File: src/rtl/r2r_interp_softmute.sv
// R2R ladder driver: linear OSR-step interpolation between player samples,
// followed by a tick-paced soft-mute gain ramp and a registered DAC code.
module r2r_interp_softmute #(
   parameter int unsigned OSR     = 8,
   parameter int unsigned SUB_DIV = 283
) (
   input  logic       ACLK,
   input  logic       ARESETN,
   input  logic [7:0] sample_in,
   input  logic       sample_tick,
   input  logic       mute,
   output logic [7:0] DAC,
   output logic       muted,
   output logic       ramp_busy
);

   localparam int unsigned KW       = $clog2(OSR);
   localparam int unsigned SW       = (SUB_DIV > 1) ? $clog2(SUB_DIV) : 1;
   localparam int unsigned PW       = KW + 10;
   localparam int unsigned GW       = 13;
   localparam int unsigned GAIN_MAX = 16;

   typedef enum logic [1:0] {
      ST_MUTED     = 2'd0,
      ST_RAMP_UP   = 2'd1,
      ST_UNMUTED   = 2'd2,
      ST_RAMP_DOWN = 2'd3
   } state_e;

   logic [7:0]          prev_q;
   logic [7:0]          cur_q;
   logic [KW-1:0]       k_q;
   logic [SW-1:0]       sub_ctr_q;
   logic [4:0]          gain_q;
   logic [4:0]          gain_d;
   state_e              state_q;
   state_e              state_d;
   logic [7:0]          dac_q;
   logic                muted_q;
   logic                busy_q;

   logic signed [8:0]    delta_c;
   logic signed [PW-1:0] prod_c;
   logic [7:0]           interp_c;
   logic signed [8:0]    s_c;
   logic signed [GW-1:0] scaled_c;
   logic [7:0]           out_c;

   // Segment capture and sub-step sequencing; a tick always resyncs the segment.
   always_ff @(posedge ACLK or negedge ARESETN) begin
      if (!ARESETN) begin
         prev_q    <= 8'h80;
         cur_q     <= 8'h80;
         k_q       <= '0;
         sub_ctr_q <= '0;
      end else if (sample_tick) begin
         prev_q    <= cur_q;
         cur_q     <= sample_in;
         k_q       <= '0;
         sub_ctr_q <= '0;
      end else if (sub_ctr_q == SW'(SUB_DIV - 1)) begin
         sub_ctr_q <= '0;
         if (k_q != KW'(OSR - 1)) begin
            k_q <= k_q + KW'(1);
         end
      end else begin
         sub_ctr_q <= sub_ctr_q + SW'(1);
      end
   end

   // Interpolation (floor shift stays inside [prev,cur]) and gain scaling about midscale.
   always_comb begin
      delta_c  = $signed({1'b0, cur_q}) - $signed({1'b0, prev_q});
      prod_c   = PW'(delta_c) * PW'($signed({1'b0, k_q}));
      interp_c = 8'(PW'($signed({1'b0, prev_q})) + (prod_c >>> KW));
      s_c      = $signed({1'b0, interp_c}) - 9'sd128;
      scaled_c = GW'(s_c) * GW'($signed({1'b0, gain_q}));
      out_c    = 8'(13'sd128 + (scaled_c >>> 4));
   end

   // Gain only moves on ticks; direction follows the mute level of that cycle.
   always_comb begin
      gain_d  = gain_q;
      state_d = state_q;
      if (sample_tick) begin
         if (mute && (gain_q != 5'd0)) begin
            gain_d = gain_q - 5'd1;
         end else if (!mute && (gain_q != 5'(GAIN_MAX))) begin
            gain_d = gain_q + 5'd1;
         end
      end
      case (state_q)
         ST_UNMUTED: begin
            if (mute) state_d = ST_RAMP_DOWN;
         end
         ST_MUTED: begin
            if (!mute) state_d = ST_RAMP_UP;
         end
         ST_RAMP_DOWN: begin
            if (!mute) begin
               state_d = (gain_d == 5'(GAIN_MAX)) ? ST_UNMUTED : ST_RAMP_UP;
            end else if (gain_d == 5'd0) begin
               state_d = ST_MUTED;
            end
         end
         ST_RAMP_UP: begin
            if (mute) begin
               state_d = (gain_d == 5'd0) ? ST_MUTED : ST_RAMP_DOWN;
            end else if (gain_d == 5'(GAIN_MAX)) begin
               state_d = ST_UNMUTED;
            end
         end
         default: state_d = ST_MUTED;
      endcase
   end

   always_ff @(posedge ACLK or negedge ARESETN) begin
      if (!ARESETN) begin
         gain_q  <= 5'd0;
         state_q <= ST_MUTED;
         dac_q   <= 8'h80;
         muted_q <= 1'b1;
         busy_q  <= 1'b0;
      end else begin
         gain_q  <= gain_d;
         state_q <= state_d;
         dac_q   <= out_c;
         muted_q <= (state_d == ST_MUTED);
         busy_q  <= (state_d == ST_RAMP_UP) || (state_d == ST_RAMP_DOWN);
      end
   end

   assign DAC       = dac_q;
   assign muted     = muted_q;
   assign ramp_busy = busy_q;

endmodule

File: config.mk
export PLATFORM = asap7
export DESIGN_NAME = r2r_interp_softmute
export DESIGN_NICKNAME = d
export VERILOG_FILES = /design/src/rtl/r2r_interp_softmute.sv
export SDC_FILE = /design/constraint.sdc
export NUM_CORES = 1
export LEC_CHECK = 0
export BUFFER_PORTS_ARGS = -buffer_cell BUFx3_ASAP7_75t_R
export CORE_MARGIN = 3
export CORE_UTILIZATION = 50
export CORNER = BC
export DETAILED_ROUTE_END_ITERATION = 10
export GPL_ROUTABILITY_DRIVEN = 0
export GPL_TIMING_DRIVEN = 0
export MAX_ROUTING_LAYER = M5
export PLACE_DENSITY = 0.71
export RECOVER_POWER = 25
export REMOVE_ABC_BUFFERS = 1
export SYNTH_ARGS = -nofsm -noshare
export SYNTH_HDL_FRONTEND = slang
export SYNTH_SLANG_ARGS = --single-unit
File: constraint.sdc
# times in ps, capacitances in fF
create_clock -name ACLK -period 807 [get_ports ACLK]
set_input_delay 161.4 -clock ACLK [delete_from_list [all_inputs] [get_ports ACLK]]
set_output_delay 161.4 -clock ACLK [all_outputs]
set_load 1 [all_outputs]
==> results of run 1 <==
## worst max-delay path, delay by kind of cell (launching register included)
family	cells	cell delay, ps
xor gates and xnor gates	6	154
adders and majority gates	13	383
and+or+nand+nor	5	85
AOI/OAI and AO/OA	3	67
buffers and inverters	7	103
DFF	1	47
## through the flow
step / power (W) / TNS (ps)
after floorplan: 0.000626 / -348
after global placement: 0.000673 / -710
after detailed placement: 0.000682 / -782
after CTS: 0.000779 / -204
after global routing: 0.000819 / -283
final: 0.000785 / -123
## routing by layer
layer  wire length [um]  track usage, %  up-vias
M1                    -               -     2043
M2                  497            9.79     2886
M3                  711            10.8      154
M4                   78            1.45       14
M5                   19           0.873        0
M6                    0               -        0
M7                    0               -        -
## layout by cell type, fill, tap and decap left out, types with 3 or more instances in the layout
cell                     synthesis  final
AND2x2_ASAP7_75t_R              43     43
AND3x1_ASAP7_75t_R              30     30
AND4x1_ASAP7_75t_R               6      6
AO21x1_ASAP7_75t_R              27     27
AO221x1_ASAP7_75t_R              8      8
AO22x1_ASAP7_75t_R               3      3
AOI21x1_ASAP7_75t_R             10     10
AOI221x1_ASAP7_75t_R             4      4
AOI22x1_ASAP7_75t_R              4      4
BUFx3_ASAP7_75t_R                4     56
BUFx4_ASAP7_75t_R                0      5
DFFASRHQNx1_ASAP7_75t_R         44     44
FAx1_ASAP7_75t_R                33     33
INVx1_ASAP7_75t_R               76     76
MAJx2_ASAP7_75t_R               13     13
NAND2x1_ASAP7_75t_R             48     48
NOR2x1_ASAP7_75t_R              32     31
NOR3x1_ASAP7_75t_R               5      5
OA211x2_ASAP7_75t_R              8      8
OA21x2_ASAP7_75t_R              33     33
OA31x2_ASAP7_75t_R               4      4
OAI21x1_ASAP7_75t_R              4      4
OR2x2_ASAP7_75t_R               17     17
OR3x1_ASAP7_75t_R               25     25
OR4x1_ASAP7_75t_R                7      7
OR5x1_ASAP7_75t_R                5      5
TIEHIx1_ASAP7_75t_R              1     44
XNOR2x1_ASAP7_75t_R              3      3
XNOR2x2_ASAP7_75t_R             46     46
XOR2x2_ASAP7_75t_R              17     17
## state kept, by name, indices dropped and copies added (netlist names)
name / count
DAC: 8
cur_q: 8
gain_q: 5
k_q: 3
muted: 1
prev_q: 8
ramp_busy: 1
state_q: 1
sub_ctr_q: 9
## power groups by stage
stage | Clock (W) | Combinational (W) | Sequential [W]
2_1_floorplan | 0 | 0.000494 | 0.000132
3_3_place_gp | 0 | 0.000535 | 0.000137
3_5_place_dp | 0 | 0.000544 | 0.000138
4_1_cts | 0.0000510 | 0.000592 | 0.000136
5_1_grt | 0.0000533 | 0.000629 | 0.000137
6_report | 0.0000493 | 0.000600 | 0.000136
## layout make-up
class / count / area [sq um] / share of cell area, %
tap: 88 / 2.57 / 3.05
tie: 44 / 1.92 / 2.29
clock buffer: 5 / 0.510 / 0.607
sequential: 44 / 16.7 / 19.8
clock inverter: 3 / 0.277 / 0.329
timing repair buffer: 58 / 5.12 / 6.09
multi-input combinational: 453 / 53.6 / 63.7
inverter: 78 / 3.44 / 4.09
## cells by family after synthesis
| logic type | Yosys count | share of synthesized area [%] |
|---|---|---|
| simple gates | 226 | 27.6 |
| compound gates | 115 | 18.0 |
| buf+inv | 100 | 6.95 |
| xor+xnor | 66 | 14.1 |
| fa+ha+maj | 46 | 11.2 |
| flops | 44 | 22.1 |
| other cells | 1 | 0.0579 |
## what timing repair did
item | in CTS | in global routing
pin swaps | 41 | 18
setup buffers | 30 | 7
setup endpoints to repair | 8 | 6
resized for setup | 1 | 0
## synth_stat cells (3+ instances only)
| library cell | n | share of area [%] |
|---|---|---|
| INVx1_ASAP7_75t_R | 76 | 4.4 |
| OR4x1_ASAP7_75t_R | 7 | 0.95 |
| XNOR2x2_ASAP7_75t_R | 46 | 9.8 |
| OR2x2_ASAP7_75t_R | 17 | 2.0 |
| AO22x1_ASAP7_75t_R | 3 | 0.52 |
| NAND2x1_ASAP7_75t_R | 48 | 5.6 |
| AND3x1_ASAP7_75t_R | 30 | 3.5 |
| BUFx3_ASAP7_75t_R | 4 | 0.46 |
| NOR3x1_ASAP7_75t_R | 5 | 1.1 |
| AO21x1_ASAP7_75t_R | 27 | 3.1 |
| OA31x2_ASAP7_75t_R | 4 | 1.2 |
| OR3x1_ASAP7_75t_R | 25 | 2.9 |
| AOI21x1_ASAP7_75t_R | 10 | 1.5 |
| DFFASRHQNx1_ASAP7_75t_R | 44 | 22 |
| OAI21x1_ASAP7_75t_R | 4 | 0.62 |
| AND4x1_ASAP7_75t_R | 6 | 0.81 |
| FAx1_ASAP7_75t_R | 33 | 8.9 |
| NOR2x1_ASAP7_75t_R | 32 | 3.7 |
| AOI221x1_ASAP7_75t_R | 4 | 1.1 |
| AOI22x1_ASAP7_75t_R | 4 | 0.77 |
| XOR2x2_ASAP7_75t_R | 17 | 3.6 |
| OA211x2_ASAP7_75t_R | 8 | 1.2 |
| BUFx2_ASAP7_75t_R | 16 | 1.5 |
| AND2x2_ASAP7_75t_R | 43 | 5.0 |
| OR5x1_ASAP7_75t_R | 5 | 0.77 |
| OA21x2_ASAP7_75t_R | 33 | 4.5 |
| XNOR2x1_ASAP7_75t_R | 3 | 0.70 |
| MAJx2_ASAP7_75t_R | 13 | 2.3 |
| AO221x1_ASAP7_75t_R | 8 | 1.5 |
## worst max path at each step
stage | start | end | cells past startpoint
global placement | prev_q[0]$_DFFE_PN0P_ | DAC[6]$_DFF_PN0_ | 31
floorplan | prev_q[0]$_DFFE_PN0P_ | DAC[6]$_DFF_PN0_ | 31
global route | prev_q[0]$_DFFE_PN0P_ | DAC[6]$_DFF_PN0_ | 35
detailed placement | prev_q[0]$_DFFE_PN0P_ | DAC[6]$_DFF_PN0_ | 31
CTS | prev_q[0]$_DFFE_PN0P_ | DAC[6]$_DFF_PN0_ | 35
finish | prev_q[0]$_DFFE_PN0P_ | DAC[6]$_DFF_PN0_ | 34
==> flow_summary.json, run 1 <==
{
  "worst_hold_slack_ps": 43.0,
  "synth.yosys.seq_area_share_pct": 22.1,
  "clockPowerShare_pct": 6.3,
  "synthesis.area_per_instance_sq_um": 0.126,
  "tritoncts": "done",
  "grt_first_pass_wirelength_um": 2230,
  "cts_hold_buf": 0,
  "ioPinCount": 22,
  "layout-drive-gt1-share_pct": 38.0,
  "setup_repair_after_global_routing_missed_its_margin": "true",
  "failed_checks": "negative setup slack",
  "worst_path_most_repeated_cell": "FAx1_ASAP7_75t_R",
  "drt_wl_total_um": 1310,
  "switching_power_share_of_the_total_pct": 42.3,
  "hp-class": "flop to flop",
  "grt_use_total_pct": 6.22,
  "worst-r2r-setup-slack_ps": -47,
  "internal_power_w": 0.000453,
  "post_drt_via_cell_ratio": 6.59,
  "timing.critical_path.fanout_max": 4,
  "slowest_stage": "FAx1_ASAP7_75t_R",
  "whs_endpoint": "state_q[1]$_DFF_PN0_",
  "hold_path_depth": 1,
  "postSynth.topFlopCell": "DFFASRHQNx1_ASAP7_75t_R",
  "worstPathArrival_ps": 889,
  "die_x_um": 18.3,
  "clock_tree.htree_level_count": 2,
  "drc": 0,
  "detail_route.wl_per_cell_um": 1.69,
  "worstReg2RegEnd": "DAC[6]$_DFF_PN0_",
  "dp_slack_ps": -175,
  "timing.final.crit_share_pct": 106,
  "leakage_nw": 53.9,
  "share_of_total_power_in_combinational_logic_pct": 76.4,
  "sum_of_overflow_across_all_layers_after_global_routing": 0,
  "timing.max_cap.violations": 0,
  "postSynthCellCount": 598,
  "reg2reg_from": "prev_q[0]$_DFFE_PN0P_",
  "post_dp_cell_area_sq_um": 80.0,
  "area_delta_synth_final_pct": 11.4,
  "vdd_ir_drop_max_mv": 2.96,
  "detailroute.via_count": 5097,
  "root_buffer": "BUFx4_ASAP7_75t_R",
  "cp-start-kind": "flop",
  "final_max_slew_viol_count": 0,
  "stdcell_area_sq_um": 84.1,
  "synth-seq-cells": 44,
  "timing.final.crit_period_ps": 854,
  "drt.antenna.violating_nets": 0,
  "clock_latency_ps": 46,
  "synth_cell_type_count": 43,
  "finalSetupViolations": 4,
  "num_antenna_cells": 0,
  "nFillCells": 802,
  "final.setup_skew_ps": 3.11,
  "setup.worst_path.end_class": "flop",
  "effective_utilization_at_floorplan_pct": 51.8,
  "clock_sinks": 44,
  "core-area_sq_um": 146,
  "num-nets-final": 729,
  "layout_setup_ws_ps": -47.0,
  "synthesis_warnings": 1,
  "tritoncts.num_buffers": 5,
  "maxClockFrequency_mhz": 1170,
  "timing.setup.critical_path_class": "flop to flop",
  "pin_count_of_the_biggest_net_entering_global_routing": 45,
  "die_area_sq_um": 334,
  "final_core_util_pct": 57.7,
  "max_slew.worst_pin.slew_ps": 154,
  "run_status": "finished with violations",
  "place.detailed.hpwl_um": 1040,
  "hold_vio_cnt_final": 0,
  "port_buffers": 21,
  "die_height_um": 18.3,
  "p_switching_w": 0.000332,
  "pwr-share-seq_pct": 17.3,
  "instances_no_fill": 773,
  "clk_pin_slew_worst_paths_ps": 22,
  "site_row_count": 44,
  "numPlacedInstances": 728,
  "cellPowerDensity_nw_per_um2": 9330,
  "slew-limit-headroom_pct": 51.8,
  "r2r_cells": 34,
  "syn_area_sq_um": 75.5,
  "slowest_delay_ps": 55,
  "drtIter0Drc": 153,
  "detail_route.first_pass.iterations": 4,
  "async_reset_ff_share_pct": 100,
  "timing.critical_path.required_ps": 842,
  "origin_of_the_worst_min_delay_path": "ramp_busy$_DFF_PN0_",
  "first_global_vias": 4975,
  "cts_buffer_depth": 2
}
(Power assumes the default switching activity.)
==> run 2: changes to the inputs <==
Settings changed: CTS_BUF_LIST set to BUFx16f_ASAP7_75t_R.
==> flow_summary.json, run 2 (synthesis results as in run 1) <==
{
  "timing.max_cap.violations": 0,
  "top_cell_family_by_delay_on_the_critical_path": "adder cells",
  "layout-drive-gt1-share_pct": 38.0,
  "path_buf_inv": 7,
  "worstReg2RegEnd": "DAC[6]$_DFF_PN0_",
  "ioPinCount": 22,
  "timing.critical_path.required_ps": 828,
  "cp-endpoint": "DAC[6]$_DFF_PN0_",
  "port_buffers": 21,
  "nFillCells": 793,
  "detail_route.first_pass.iterations": 4,
  "area_of_the_multi_input_gates_sq_um": 53.6,
  "leakage_nw": 55.1,
  "layout.cells.most_common_list": "INVx1_ASAP7_75t_R, BUFx3_ASAP7_75t_R, NAND2x1_ASAP7_75t_R",
  "tritoncts.num_buffers": 5,
  "number_of_flip_flops_under_the_largest_register_name": 9,
  "clk_pin_slew_worst_paths_ps": 10,
  "final_core_util_pct": 58.5,
  "sum_of_overflow_across_all_layers_after_global_routing": 0,
  "cp_num_cells": 34,
  "drc": 0,
  "slowest_stage": "FAx1_ASAP7_75t_R",
  "die_x_um": 18.3,
  "numPlacedInstances": 728,
  "p_switching_w": 0.000338,
  "grt.busiest_layer": "M3",
  "final.setup_skew_ps": 3.88,
  "layout_setup_ws_ps": -45.8,
  "switching_power_share_of_the_total_pct": 40.6,
  "stdcell_area_sq_um": 85.2,
  "finalSetupViolations": 4,
  "worst_path_most_repeated_cell": "FAx1_ASAP7_75t_R",
  "post_drt_via_cell_ratio": 6.66,
  "hp-class": "flop to flop",
  "largest-register": "sub_ctr_q",
  "place.detailed.hpwl_um": 1040,
  "pin_count_of_the_biggest_net_entering_global_routing": 45,
  "die_height_um": 18.3,
  "root_buffer": "BUFx16f_ASAP7_75t_R",
  "r2r_cells": 34,
  "startpoint": "prev_q[0]$_DFFE_PN0P_",
  "setup_repair_after_global_routing_missed_its_margin": "true",
  "pwr-share-seq_pct": 16.3,
  "vdd_ir_drop_max_mv": 2.95,
  "maxClockFrequency_mhz": 1170,
  "cts_buffer_depth": 2,
  "drtIter0Drc": 139,
  "groute.layer.m2.usage_pct": 9.90,
  "hold_vio_cnt_final": 0,
  "internal_power_w": 0.000495,
  "setup.worst_path.end_class": "flop",
  "final_max_slew_viol_count": 0,
  "timing.critical_path.fanout_max": 4,
  "timing.final.crit_period_ps": 853,
  "instances_no_fill": 773,
  "failed_checks": "negative setup slack",
  "worst-r2r-setup-slack_ps": -46,
  "cellPowerDensity_nw_per_um2": 9780,
  "post_dp_cell_area_sq_um": 80.0,
  "slowest_delay_ps": 55,
  "clockPowerShare_pct": 11.6,
  "cts_hold_buf": 0,
  "max_slew.worst_pin.slew_ps": 154,
  "num_antenna_cells": 0,
  "core-area_sq_um": 146,
  "die_area_sq_um": 334,
  "layout.cells.most_common": "INVx1_ASAP7_75t_R",
  "detail_route.wl_per_cell_um": 1.70,
  "reg2reg_from": "prev_q[0]$_DFFE_PN0P_",
  "slew-limit-headroom_pct": 51.8,
  "detailroute.via_count": 5151,
  "drt.antenna.violating_nets": 0,
  "site_row_count": 44,
  "share_of_total_power_in_combinational_logic_pct": 72.1,
  "grt_first_pass_wirelength_um": 2240,
  "area_delta_synth_final_pct": 12.8,
  "worstPathArrival_ps": 873,
  "effective_utilization_at_floorplan_pct": 51.8,
  "grt_use_total_pct": 6.27,
  "cp-start-kind": "flop",
  "first_global_vias": 4990,
  "num-nets-final": 729,
  "tritoncts": "done",
  "run_status": "finished with violations",
  "drt_wl_total_um": 1320,
  "globalRoutem4Util_pct": 1.45,
  "timing.setup.critical_path_class": "flop to flop",
  "clock_tree.htree_level_count": 2,
  "clock_sinks": 44,
  "clock_latency_ps": 35,
  "ff_latch_area_sq_um": 16.7,
  "timing.final.crit_share_pct": 106,
  "grtUsagem3_pct": 10.8
}
run 2: worst min-delay path by stage:
stage	start	endpoint	slack [ps]	depth (start not counted)
2_1_floorplan	ramp_busy$_DFF_PN0_	state_q[1]$_DFF_PN0_	41	1
3_3_place_gp	ramp_busy$_DFF_PN0_	state_q[1]$_DFF_PN0_	42	1
3_5_place_dp	state_q[1]$_DFF_PN0_	state_q[1]$_DFF_PN0_	44	1
4_1_cts	ramp_busy$_DFF_PN0_	state_q[1]$_DFF_PN0_	43	1
5_1_grt	ramp_busy$_DFF_PN0_	state_q[1]$_DFF_PN0_	45	1
6_report	ramp_busy$_DFF_PN0_	state_q[1]$_DFF_PN0_	43	1
run 2: area by class of cell:
class	count	share of cell area [%]
inverter	78	4.04
multi-input combinational	453	62.9
clock inverter	3	0.325
sequential	44	19.6
tie	44	2.26
timing repair buffer	58	6.01
clock buffer	5	1.88
tap	88	3.01
run 2: metrics by stage:
| step | total power (W) | worst slack [ps] | TNS [ps] | hold slack (ps) |
|---|---|---|---|---|
| final | 0.000833 | -45.8 | -118 | 42.5 |
| after floorplan | 0.000626 | -106 | -348 | 41.2 |
| after global placement | 0.000673 | -165 | -710 | 42.0 |
| after CTS | 0.000828 | -65.6 | -200 | 43.4 |
| after global routing | 0.000869 | -82.3 | -283 | 45.0 |
| after detailed placement | 0.000682 | -175 | -782 | 43.7 |
run 2: per-layer routing:
layer  routed length (um)  part of all wire (%)
M5                     20                   1.5
M2                    504                    38
M6                      0                     0
M4                     77                   5.8
M7                      0                     0
M3                    716                    54
run 2: power groups by stage:
| stage | registers, W | logic, W | clock network, W |
|---|---|---|---|
| 2_1_floorplan | 0.000132 | 0.000494 | 0 |
| 3_3_place_gp | 0.000137 | 0.000535 | 0 |
| 3_5_place_dp | 0.000138 | 0.000544 | 0 |
| 4_1_cts | 0.000137 | 0.000593 | 0.0000985 |
| 5_1_grt | 0.000138 | 0.000629 | 0.000102 |
| 6_report | 0.000136 | 0.000600 | 0.0000966 |
run 2: what timing repair did:
item	in CTS	in global routing
endpoints found under the setup margin	8	6
resized for setup	1	0
pin swaps	41	18
setup buffers	30	7
==> run 3: changes to the inputs <==
Settings changed: CORE_UTILIZATION 50 to 40, PLACE_DENSITY 0.71 to not set.
==> flow_summary.json, run 3 (synthesis results as in run 1) <==
{
  "run_status": "finished with violations",
  "failed_checks": "negative setup slack",
  "vdd_ir_drop_max_mv": 3.40,
  "number_of_flip_flops_under_the_largest_register_name": 9,
  "worst_hold_slack_ps": 44.2,
  "worst_path_most_repeated_cell": "FAx1_ASAP7_75t_R",
  "die_x_um": 19.7,
  "timing.critical_path.required_ps": 826,
  "slew-limit-headroom_pct": 49.1,
  "final_max_slew_viol_count": 0,
  "layout_setup_ws_ps": -46.7,
  "drt-m2-wl_um": 526,
  "max_slew.worst_pin.slew_ps": 163,
  "numPlacedInstances": 738,
  "origin_of_the_worst_min_delay_path": "ramp_busy$_DFF_PN0_",
  "leakage_nw": 55.0,
  "post_drt_via_cell_ratio": 6.59,
  "layout.cells.most_common": "INVx1_ASAP7_75t_R",
  "grt_use_total_pct": 5.53,
  "first_global_vias": 4904,
  "ioPinCount": 22,
  "clock_tree.htree_level_count": 2,
  "sum_of_overflow_across_all_layers_after_global_routing": 0,
  "hold_vio_cnt_final": 0,
  "tritoncts.num_buffers": 5,
  "die_height_um": 19.7,
  "detailroute.via_count": 5147,
  "maxClockFrequency_mhz": 1170,
  "site_row_count": 49,
  "slowest_delay_ps": 49,
  "m4_length_um": 84,
  "top_cell_family_by_delay_on_the_critical_path": "adder cells",
  "r2r_cells": 36,
  "detail_route.wl_per_cell_um": 1.71,
  "tritoncts": "done",
  "setup_repair_after_global_routing_missed_its_margin": "true",
  "final.setup_skew_ps": 3.33,
  "uppermost_signal_routing_layer_after_detailed_routing": "M5",
  "whs_endpoint": "state_q[1]$_DFF_PN0_",
  "pin_count_of_the_biggest_net_entering_global_routing": 45,
  "effective_utilization_at_floorplan_pct": 41.8,
  "stdcell_area_sq_um": 85.3,
  "core-area_sq_um": 181,
  "die_area_sq_um": 390,
  "fin_setup_tns_ps": -119,
  "timing.setup.critical_path_class": "flop to flop",
  "drtIter0Drc": 131,
  "hold_path_depth": 1,
  "area_delta_synth_final_pct": 13.0,
  "worst-r2r-setup-slack_ps": -47,
  "setup.worst_path.end_class": "flop",
  "cellPowerDensity_nw_per_um2": 9650,
  "place.detailed.hpwl_um": 1050,
  "timing.final.crit_period_ps": 854,
  "cts_buffer_depth": 2,
  "slowest_stage": "FAx1_ASAP7_75t_R",
  "layout.cells.most_common_list": "INVx1_ASAP7_75t_R, BUFx3_ASAP7_75t_R, NAND2x1_ASAP7_75t_R",
  "largest-register": "sub_ctr_q",
  "dp_slack_ps": -174,
  "timing.critical_path.fanout_max": 4,
  "finalSetupViolations": 4,
  "clk_pin_slew_worst_paths_ps": 10,
  "layout-drive-gt1-share_pct": 37.8,
  "reg2reg_from": "prev_q[0]$_DFFE_PN0P_",
  "instances_no_fill": 781,
  "timing.final.crit_share_pct": 106,
  "worstReg2RegEnd": "DAC[6]$_DFF_PN0_",
  "clock_latency_ps": 34,
  "num_antenna_cells": 0,
  "m3WireLength_um": 704,
  "timing.max_cap.violations": 0,
  "worstPathArrival_ps": 872,
  "grt_first_pass_wirelength_um": 2270,
  "post_dp_cell_area_sq_um": 80.2,
  "cp-start-kind": "flop",
  "hp-class": "flop to flop",
  "drc": 0,
  "root_buffer": "BUFx16f_ASAP7_75t_R",
  "drt.antenna.violating_nets": 0,
  "clock_sinks": 44,
  "path_buf_inv": 10,
  "detail_route.first_pass.iterations": 3,
  "port_buffers": 21,
  "num-nets-final": 727,
  "drt_wl_total_um": 1340
}
[run 3: cell types whose count changed in the layout (fill, tap and decap cells not counted), sizes merged]
cell  change
BUF       -2
[run 3: through the flow]
stage                     power [W]  util (%)
after floorplan            0.000626         -
after global placement     0.000675      44.4
after detailed placement   0.000680      44.4
after CTS                  0.000827      47.0
after global routing       0.000858      47.2
final                      0.000823      47.2
[run 3: power by group]
group | internal (W) | switching (W) | leakage (nW)
Combinational | 0.000326 | 0.000264 | 48.1
Sequential | 0.000104 | 0.0000331 | 4.99
Clock | 0.0000588 | 0.0000374 | 1.83
[run 3: cell type report]
cell class	instances	area [sq um]
Clock buffer	5	1.60
Clock inverter	3	0.262
Tap cell	98	2.86
Timing Repair Buffer	56	4.88
Fill cell	953	95.5
Sequential cell	44	16.7
Multi-Input combinational cell	453	53.6
Inverter	78	3.44
Tie cell	44	1.92
[run 3: worst max-delay path by stage]
stage | from | slack [ps] | endpoint | cells after the start
after CTS | prev_q[0]$_DFFE_PN0P_ | -65 | DAC[6]$_DFF_PN0_ | 36
after floorplan | prev_q[0]$_DFFE_PN0P_ | -106 | DAC[6]$_DFF_PN0_ | 31
after global placement | prev_q[0]$_DFFE_PN0P_ | -168 | DAC[6]$_DFF_PN0_ | 31
after detailed placement | prev_q[0]$_DFFE_PN0P_ | -174 | DAC[6]$_DFF_PN0_ | 31
final | prev_q[0]$_DFFE_PN0P_ | -47 | DAC[6]$_DFF_PN0_ | 36
after global routing | prev_q[0]$_DFFE_PN0P_ | -87 | DAC[6]$_DFF_PN0_ | 36
[run 3: repair_timing]
item                                    in CTS  in global routing
setup buffers                               31                  5
endpoints found under the hold margin        0                  0
pin swaps                                   39                 10
hold buffers                                 0                  0
endpoints found under the setup margin       8                  6
resized for setup                            1                  1
[run 3: per-layer routing]
layer / vias to the layer above / GRT usage [%]
M7: - / -
M6: 0 / -
M5: 0 / 0.798
M4: 15 / 1.38
M3: 164 / 9.02
M2: 2928 / 9.25
M1: 2040 / -
